==> src/rtl/serial_det_scheduler.sv <==
// Round-robin scheduler sharing one bit-serial sequence detector between
// N_REQ requesters: grant, clear detector, shift word MSB-first, count
// detector hits, report the count tagged with the requester id.
module serial_det_scheduler #(
    parameter int N_REQ  = 4,
    parameter int WORD_W = 8,
    parameter int CNT_W  = 4
) (
    input  logic                      clock,
    input  logic                      reset,
    input  logic [N_REQ-1:0]          req,
    input  logic [N_REQ*WORD_W-1:0]   word_in,
    output logic [N_REQ-1:0]          grant,
    output logic                      busy,
    output logic                      det_clear,
    output logic                      det_valid,
    output logic                      det_bit,
    input  logic                      det_F,
    output logic                      done,
    output logic [$clog2(N_REQ)-1:0]  done_id,
    output logic [CNT_W-1:0]          match_count
);

    localparam int IDW = $clog2(N_REQ);
    localparam int BCW = $clog2(WORD_W + 1);

    typedef enum logic [2:0] {IDLE, CLEAR, SHIFT, DRAIN, REPORT} state_t;

    state_t             state_q, state_d;
    logic [IDW-1:0]     last_q, last_d;
    logic [IDW-1:0]     id_q, id_d;
    logic [WORD_W-1:0]  shreg_q, shreg_d;
    logic [BCW-1:0]     bitcnt_q, bitcnt_d;
    logic [CNT_W-1:0]   mcnt_q, mcnt_d;
    logic [IDW-1:0]     done_id_q, done_id_d;
    logic [CNT_W-1:0]   match_count_q, match_count_d;
    // Arms the arbiter one edge after reset release, so grant stays low
    // while reset is held even though the FSM sits in IDLE.
    logic               en_q;

    logic [IDW-1:0]     win;
    logic               found;
    logic               hit;

    // Rotating-priority pick: first set req scanning from last+1, wrapping.
    always_comb begin
        int idx;
        win   = '0;
        found = 1'b0;
        idx   = 0;
        for (int i = 1; i <= N_REQ; i++) begin
            idx = (int'(last_q) + i) % N_REQ;
            if (!found && req[IDW'(idx)]) begin
                found = 1'b1;
                win   = IDW'(idx);
            end
        end
    end

    // Saturating hit: count det_F only while the counter has headroom.
    assign hit = det_F && (mcnt_q != {CNT_W{1'b1}});

    // Next-state and datapath updates for the grant/clear/shift/drain/report cycle.
    always_comb begin
        state_d       = state_q;
        last_d        = last_q;
        id_d          = id_q;
        shreg_d       = shreg_q;
        bitcnt_d      = bitcnt_q;
        mcnt_d        = mcnt_q;
        done_id_d     = done_id_q;
        match_count_d = match_count_q;
        case (state_q)
            IDLE: begin
                if (en_q && found) begin
                    shreg_d = word_in[win*WORD_W +: WORD_W];
                    last_d  = win;
                    id_d    = win;
                    state_d = CLEAR;
                end
            end
            CLEAR: begin
                bitcnt_d = '0;
                mcnt_d   = '0;
                state_d  = SHIFT;
            end
            SHIFT: begin
                shreg_d  = {shreg_q[WORD_W-2:0], 1'b0};
                bitcnt_d = bitcnt_q + BCW'(1);
                // First shift cycle's det_F still reflects the cleared detector.
                if (bitcnt_q != '0 && hit)
                    mcnt_d = mcnt_q + CNT_W'(1);
                if (bitcnt_q == BCW'(WORD_W - 1))
                    state_d = DRAIN;
            end
            DRAIN: begin
                // Final bit's response arrives here; fold it straight into the result.
                match_count_d = hit ? mcnt_q + CNT_W'(1) : mcnt_q;
                done_id_d     = id_q;
                state_d       = REPORT;
            end
            REPORT:  state_d = IDLE;
            default: state_d = IDLE;
        endcase
    end

    // State and datapath registers with asynchronous active-low reset.
    always_ff @(posedge clock or negedge reset) begin
        if (!reset) begin
            state_q       <= IDLE;
            last_q        <= IDW'(N_REQ - 1);
            id_q          <= '0;
            shreg_q       <= '0;
            bitcnt_q      <= '0;
            mcnt_q        <= '0;
            done_id_q     <= '0;
            match_count_q <= '0;
            en_q          <= 1'b0;
        end else begin
            state_q       <= state_d;
            last_q        <= last_d;
            id_q          <= id_d;
            shreg_q       <= shreg_d;
            bitcnt_q      <= bitcnt_d;
            mcnt_q        <= mcnt_d;
            done_id_q     <= done_id_d;
            match_count_q <= match_count_d;
            en_q          <= 1'b1;
        end
    end

    // One-hot grant pulse in the IDLE cycle that commits the winner.
    always_comb begin
        grant = '0;
        if (state_q == IDLE && en_q && found)
            grant[win] = 1'b1;
    end

    assign busy        = (state_q != IDLE);
    assign det_clear   = (state_q == CLEAR);
    assign det_valid   = (state_q == SHIFT);
    assign det_bit     = (state_q == SHIFT) && shreg_q[WORD_W-1];
    assign done        = (state_q == REPORT);
    assign done_id     = done_id_q;
    assign match_count = match_count_q;

endmodule

==> config.mk <==
export PLATFORM = ihp-sg13g2
export DESIGN_NAME = serial_det_scheduler
export DESIGN_NICKNAME = d
export VERILOG_FILES = /design/src/rtl/serial_det_scheduler.sv
export SDC_FILE = /design/constraint.sdc
export NUM_CORES = 1
export LEC_CHECK = 0
export CAP_MARGIN = 30
export CORE_ASPECT_RATIO = 0.9
export CORE_UTILIZATION = 55
export DETAILED_ROUTE_END_ITERATION = 12
export DONT_BUFFER_PORTS = 1
export PLACE_DENSITY_LB_ADDON = 0.1
export REMOVE_ABC_BUFFERS = 1
export SYNTH_ARGS = -nofsm -noshare
export SYNTH_HDL_FRONTEND = slang
export SYNTH_SLANG_ARGS = --single-unit
==> constraint.sdc <==
create_clock -name clock -period 1.24 [get_ports clock]
set_clock_uncertainty 0.2 [all_clocks]
set_input_delay 0.062 -clock clock [delete_from_list [all_inputs] [get_ports clock]]
set_output_delay 0.062 -clock clock [all_outputs]
set_load 0.005 [all_outputs]
==> metrics.md <==
| Metric | Value |
|---|---|
| Slowest stage delay, CP | `0.20 ns` |
| Num CTS Buffers | `9` |
| Hpwl dp | `4723 µm` |
| Top cell type's share of synthesized area | `47.68%` |
| Die X | `113.9 µm` |
| CTS tree | `done` |
| Final setup margin | `-0.1067 ns` |
| Hold depth | `3` |
| Power after layout | `around 4000 µW` |
| Clock-pin slew on the worst setup and hold paths | `about 0.040 ns` |
| Storage element area | `1473 µm²` |
| Antenna-violating nets left | `0` |
| Metal4 routed wirelength | `577 µm` |
| Post-synth top cells | `dfrbpq_1, o21ai_1, nand2_1` |
| Pre-CTS setup slack | `-0.1497 ns` |
| Worst-Margin Slew | `0.2367 ns` |
| Cell with the most instances after synthesis | `dfrbpq_1` |
| WS Path Type | `reg2reg` |
| Arrival @ worst endpoint | `about 1.3 ns` |
| Endpoints failing setup | `14` |
| Top FF cell, synth | `dfrbpq_1` |
| Number of synthesized register bits | `30` |
| Slew HR | `90.56%` |
| Hold path startpoint | `word_in[5]` |
| Final Hold Fails | `1` |
| CP Cell Sequence | `nand3b_1 > nand3_1 > nand3_1 > buf_8 > mux2_1 > a221oi_1 > o21ai_1` |
| Total wire length | `7650 µm` |
| Pwr Density | `~940 nW/µm²` |
| Synth area leaders | `dfrbpq_1, mux2_1, o21ai_1` |
| CTS sink count | `30` |
| # DRC | `0` |
| Setup crit end kind | `flip-flop` |
| VDD IR max | `roughly 8 mV` |
| Largest net degree at the start of global routing | `31` |
| Crit start category | `flip-flop` |
| Share of cells above drive strength 1 | `13.93%` |
| Worst skew pair latency | `0.22 ns` |
| Finished Core Util | `79.62%` |
| Initial drt markers | `121` |
| Core ar. | `5323 µm²` |
| Via/cell ratio | `6.164` |
| Crit path top cell by count | `nand3_1` |
| Leakage Power | `0.1052 µW` |
| Register-to-Register Path Depth | `7` |
| Crit-path max FO | `7` |
| DR WL Metal3 | `2795 µm` |
| H-Tree Depth | `3` |
| Tap Count | `0` |
| DR vias | `approximately 1700` |
| Worst r2r src | `last_q[1]` |
| Yosys top cell by area | `dfrbpq_1` |
| Antenna violations before repair | `0` |
| Netlist cell types | `26` |
| GRT Util Overall | `8.716%` |
| Ant diodes | `0` |
| Crit path depth | `7` |
| R2r endpoint | `shreg_q[5]` |
| Data required time at the worst endpoint | `1.14 ns` |
| Worst hold path class | `in2reg` |
| WP buf/inv | `1` |
| Seq/Total Area, Yosys | `47.68%` |
| Yosys warning count | `1` |
| IO Pins | `between 50 and 60` |
| Synthesized area | `3083 µm²` |
| Area of the die | `12080 µm²` |
| Layout area overhead | `37.49%` |
| Rows | `18` |
| End of the worst hold path | `shreg_q[5]` |
| Fin. max-slew vios | `0` |
| CP top delay family | `simple AND/OR/NAND/NOR gates` |
| Wirelength per Cell | `27.32 µm` |
| Mean post-synth cell area | `16.22 µm²` |
| Period utilization | `108.6%` |
| Placed inst area | `about 3300 µm²` |
| Max-Cap Viols | `0` |
| Critical-path top delay cell | `dfrbpq_2` |
| 1st-pass router iterations | `4` |
| Port-buffer cells | `0` |
| First-pass GRT wire length | `11150 µm` |
| Pins over their fanout limit | `0` |
| Min cycle time layout | `1.347 ns` |
| Area taken by multi-input logic gates | `around 1600 µm²` |
| R2R Setup Slk | `-0.11 ns` |
| Clock root buffer | `buf_4` |
| Fmax | `0.7426 GHz` |
| Die Span Y | `106.0 µm` |
| Grt total ovfl | `0` |
| Layout Nets | `between 300 and 400` |
| CTS max path bufs | `2` |
| Vias in the first global route | `approximately 1700` |
| Gate count of the mapped netlist | `190` |
| CTS Hold Buffers Added | `33` |
| Fillers | `between 200 and 250` |
| Metal2 WL | `4276 µm` |
| Unrepaired setup endpoints after global routing | `yes` |
| Worst-case hold slack | `-0.04320 ns` |
| Initial Util | `a little under 60%` |
| Post-layout instance area | `4238 µm²` |
| Routability congestion estimate | `0.5833` |
| Status | `finished with violations` |
| Failing checks | `negative hold slack, negative setup slack` |
how the worst max path moves through the flow:
stage	startpoint	to	slack (ns)
2_1_floorplan	last_q[1]	shreg_q[5]	-0.36
3_3_place_gp	last_q[1]	shreg_q[1]	-0.08
3_5_place_dp	last_q[1]	shreg_q[5]	-0.15
4_1_cts	last_q[1]	shreg_q[5]	-0.12
5_1_grt	last_q[1]	shreg_q[1]	-0.20
6_report	last_q[1]	shreg_q[5]	-0.11
state kept, by name, indices dropped and copies added (netlist names):
signal	flops
mcnt_q	4
shreg_q	8
match_count	4
bitcnt_q	4
en_q	1
id_q	2
last_q	2
state_q	3
done_id	2
cells in the final DEF, fill, tap and decap left out, types with 3 or more instances in the layout:
| master | instances |
|---|---|
| o21ai_1 | 24 |
| a22oi_1 | 5 |
| a21oi_1 | 12 |
| dfrbpq_1 | 28 |
| and2_1 | 3 |
| nand2_2 | 3 |
| nor2b_2 | 3 |
| buf_1 | 38 |
| nor2_1 | 5 |
| nand2b_1 | 4 |
| a221oi_1 | 4 |
| buf_4 | 12 |
| nand2_1 | 18 |
| nor2b_1 | 3 |
| inv_1 | 13 |
| buf_2 | 7 |
| or2_1 | 4 |
| buf_8 | 3 |
| nand3_1 | 11 |
| nor2_2 | 4 |
| a21o_1 | 10 |
| mux2_1 | 14 |
| dlygate4sd3_1 | 33 |
logic make-up after synthesis:
logic type                Yosys count  synth area share [%]
other                               1                0.2354
buffers and inverters              17                 3.767
and+or+nand+nor                    69                 19.25
muxes                              15                 9.477
xor gates and xnor gates            2                0.9418
AOI/OAI and AO/OA                  56                 18.65
DFF                                30                 47.68
worst reg2reg max path: stages (launching register included):
cell and delay [ns]:
dfrbpq_2 0.20, nand3b_1 0.11, nand3_1 0.06, nand3_1 0.14
buf_8 0.13, mux2_1 0.14, a221oi_1 0.16, o21ai_1 0.08
report_power, final:
part / internal (µW) / total (µW) / switching [µW]
Clock: 270 / 503 / 233
Combinational: 770 / 1530 / 759
Sequential: 1820 / 1970 / 153
metal layers:
metal / GRT usage, % / share of wire, % / vias to the layer above
Metal1: - / - / 877
Metal2: 24.62 / 56 / 765
Metal3: 11.38 / 37 / 84
Metal4: 0.5604 / 7.5 / 0
Metal5: 0 / 0 / -
timing repair:
item | in CTS | in global routing
pin swaps | 7 | 8
hold endpoints to repair | 46 | 1
setup endpoints to repair | 22 | 33
resized for setup | 9 | 20
setup buffers | 7 | 7
cell type report:
cell class	count	area share [%]
inverters	12	1.584
tie cells	1	0.1712
multi-input cells	142	36.73
clock inverters	2	0.2568
clock buffers	9	3.082
repair buffers	84	23.42
flip-flops and latches	30	34.76
stage by stage:
step / setup TNS, ns / std cells
floorplan: -3.260 / 185
global placement: -0.4277 / 219
detailed placement: -1.023 / 219
CTS: -2.823 / 270
global route: -2.475 / 280
finish: -1.074 / 280
(Power assumes the default switching activity.)
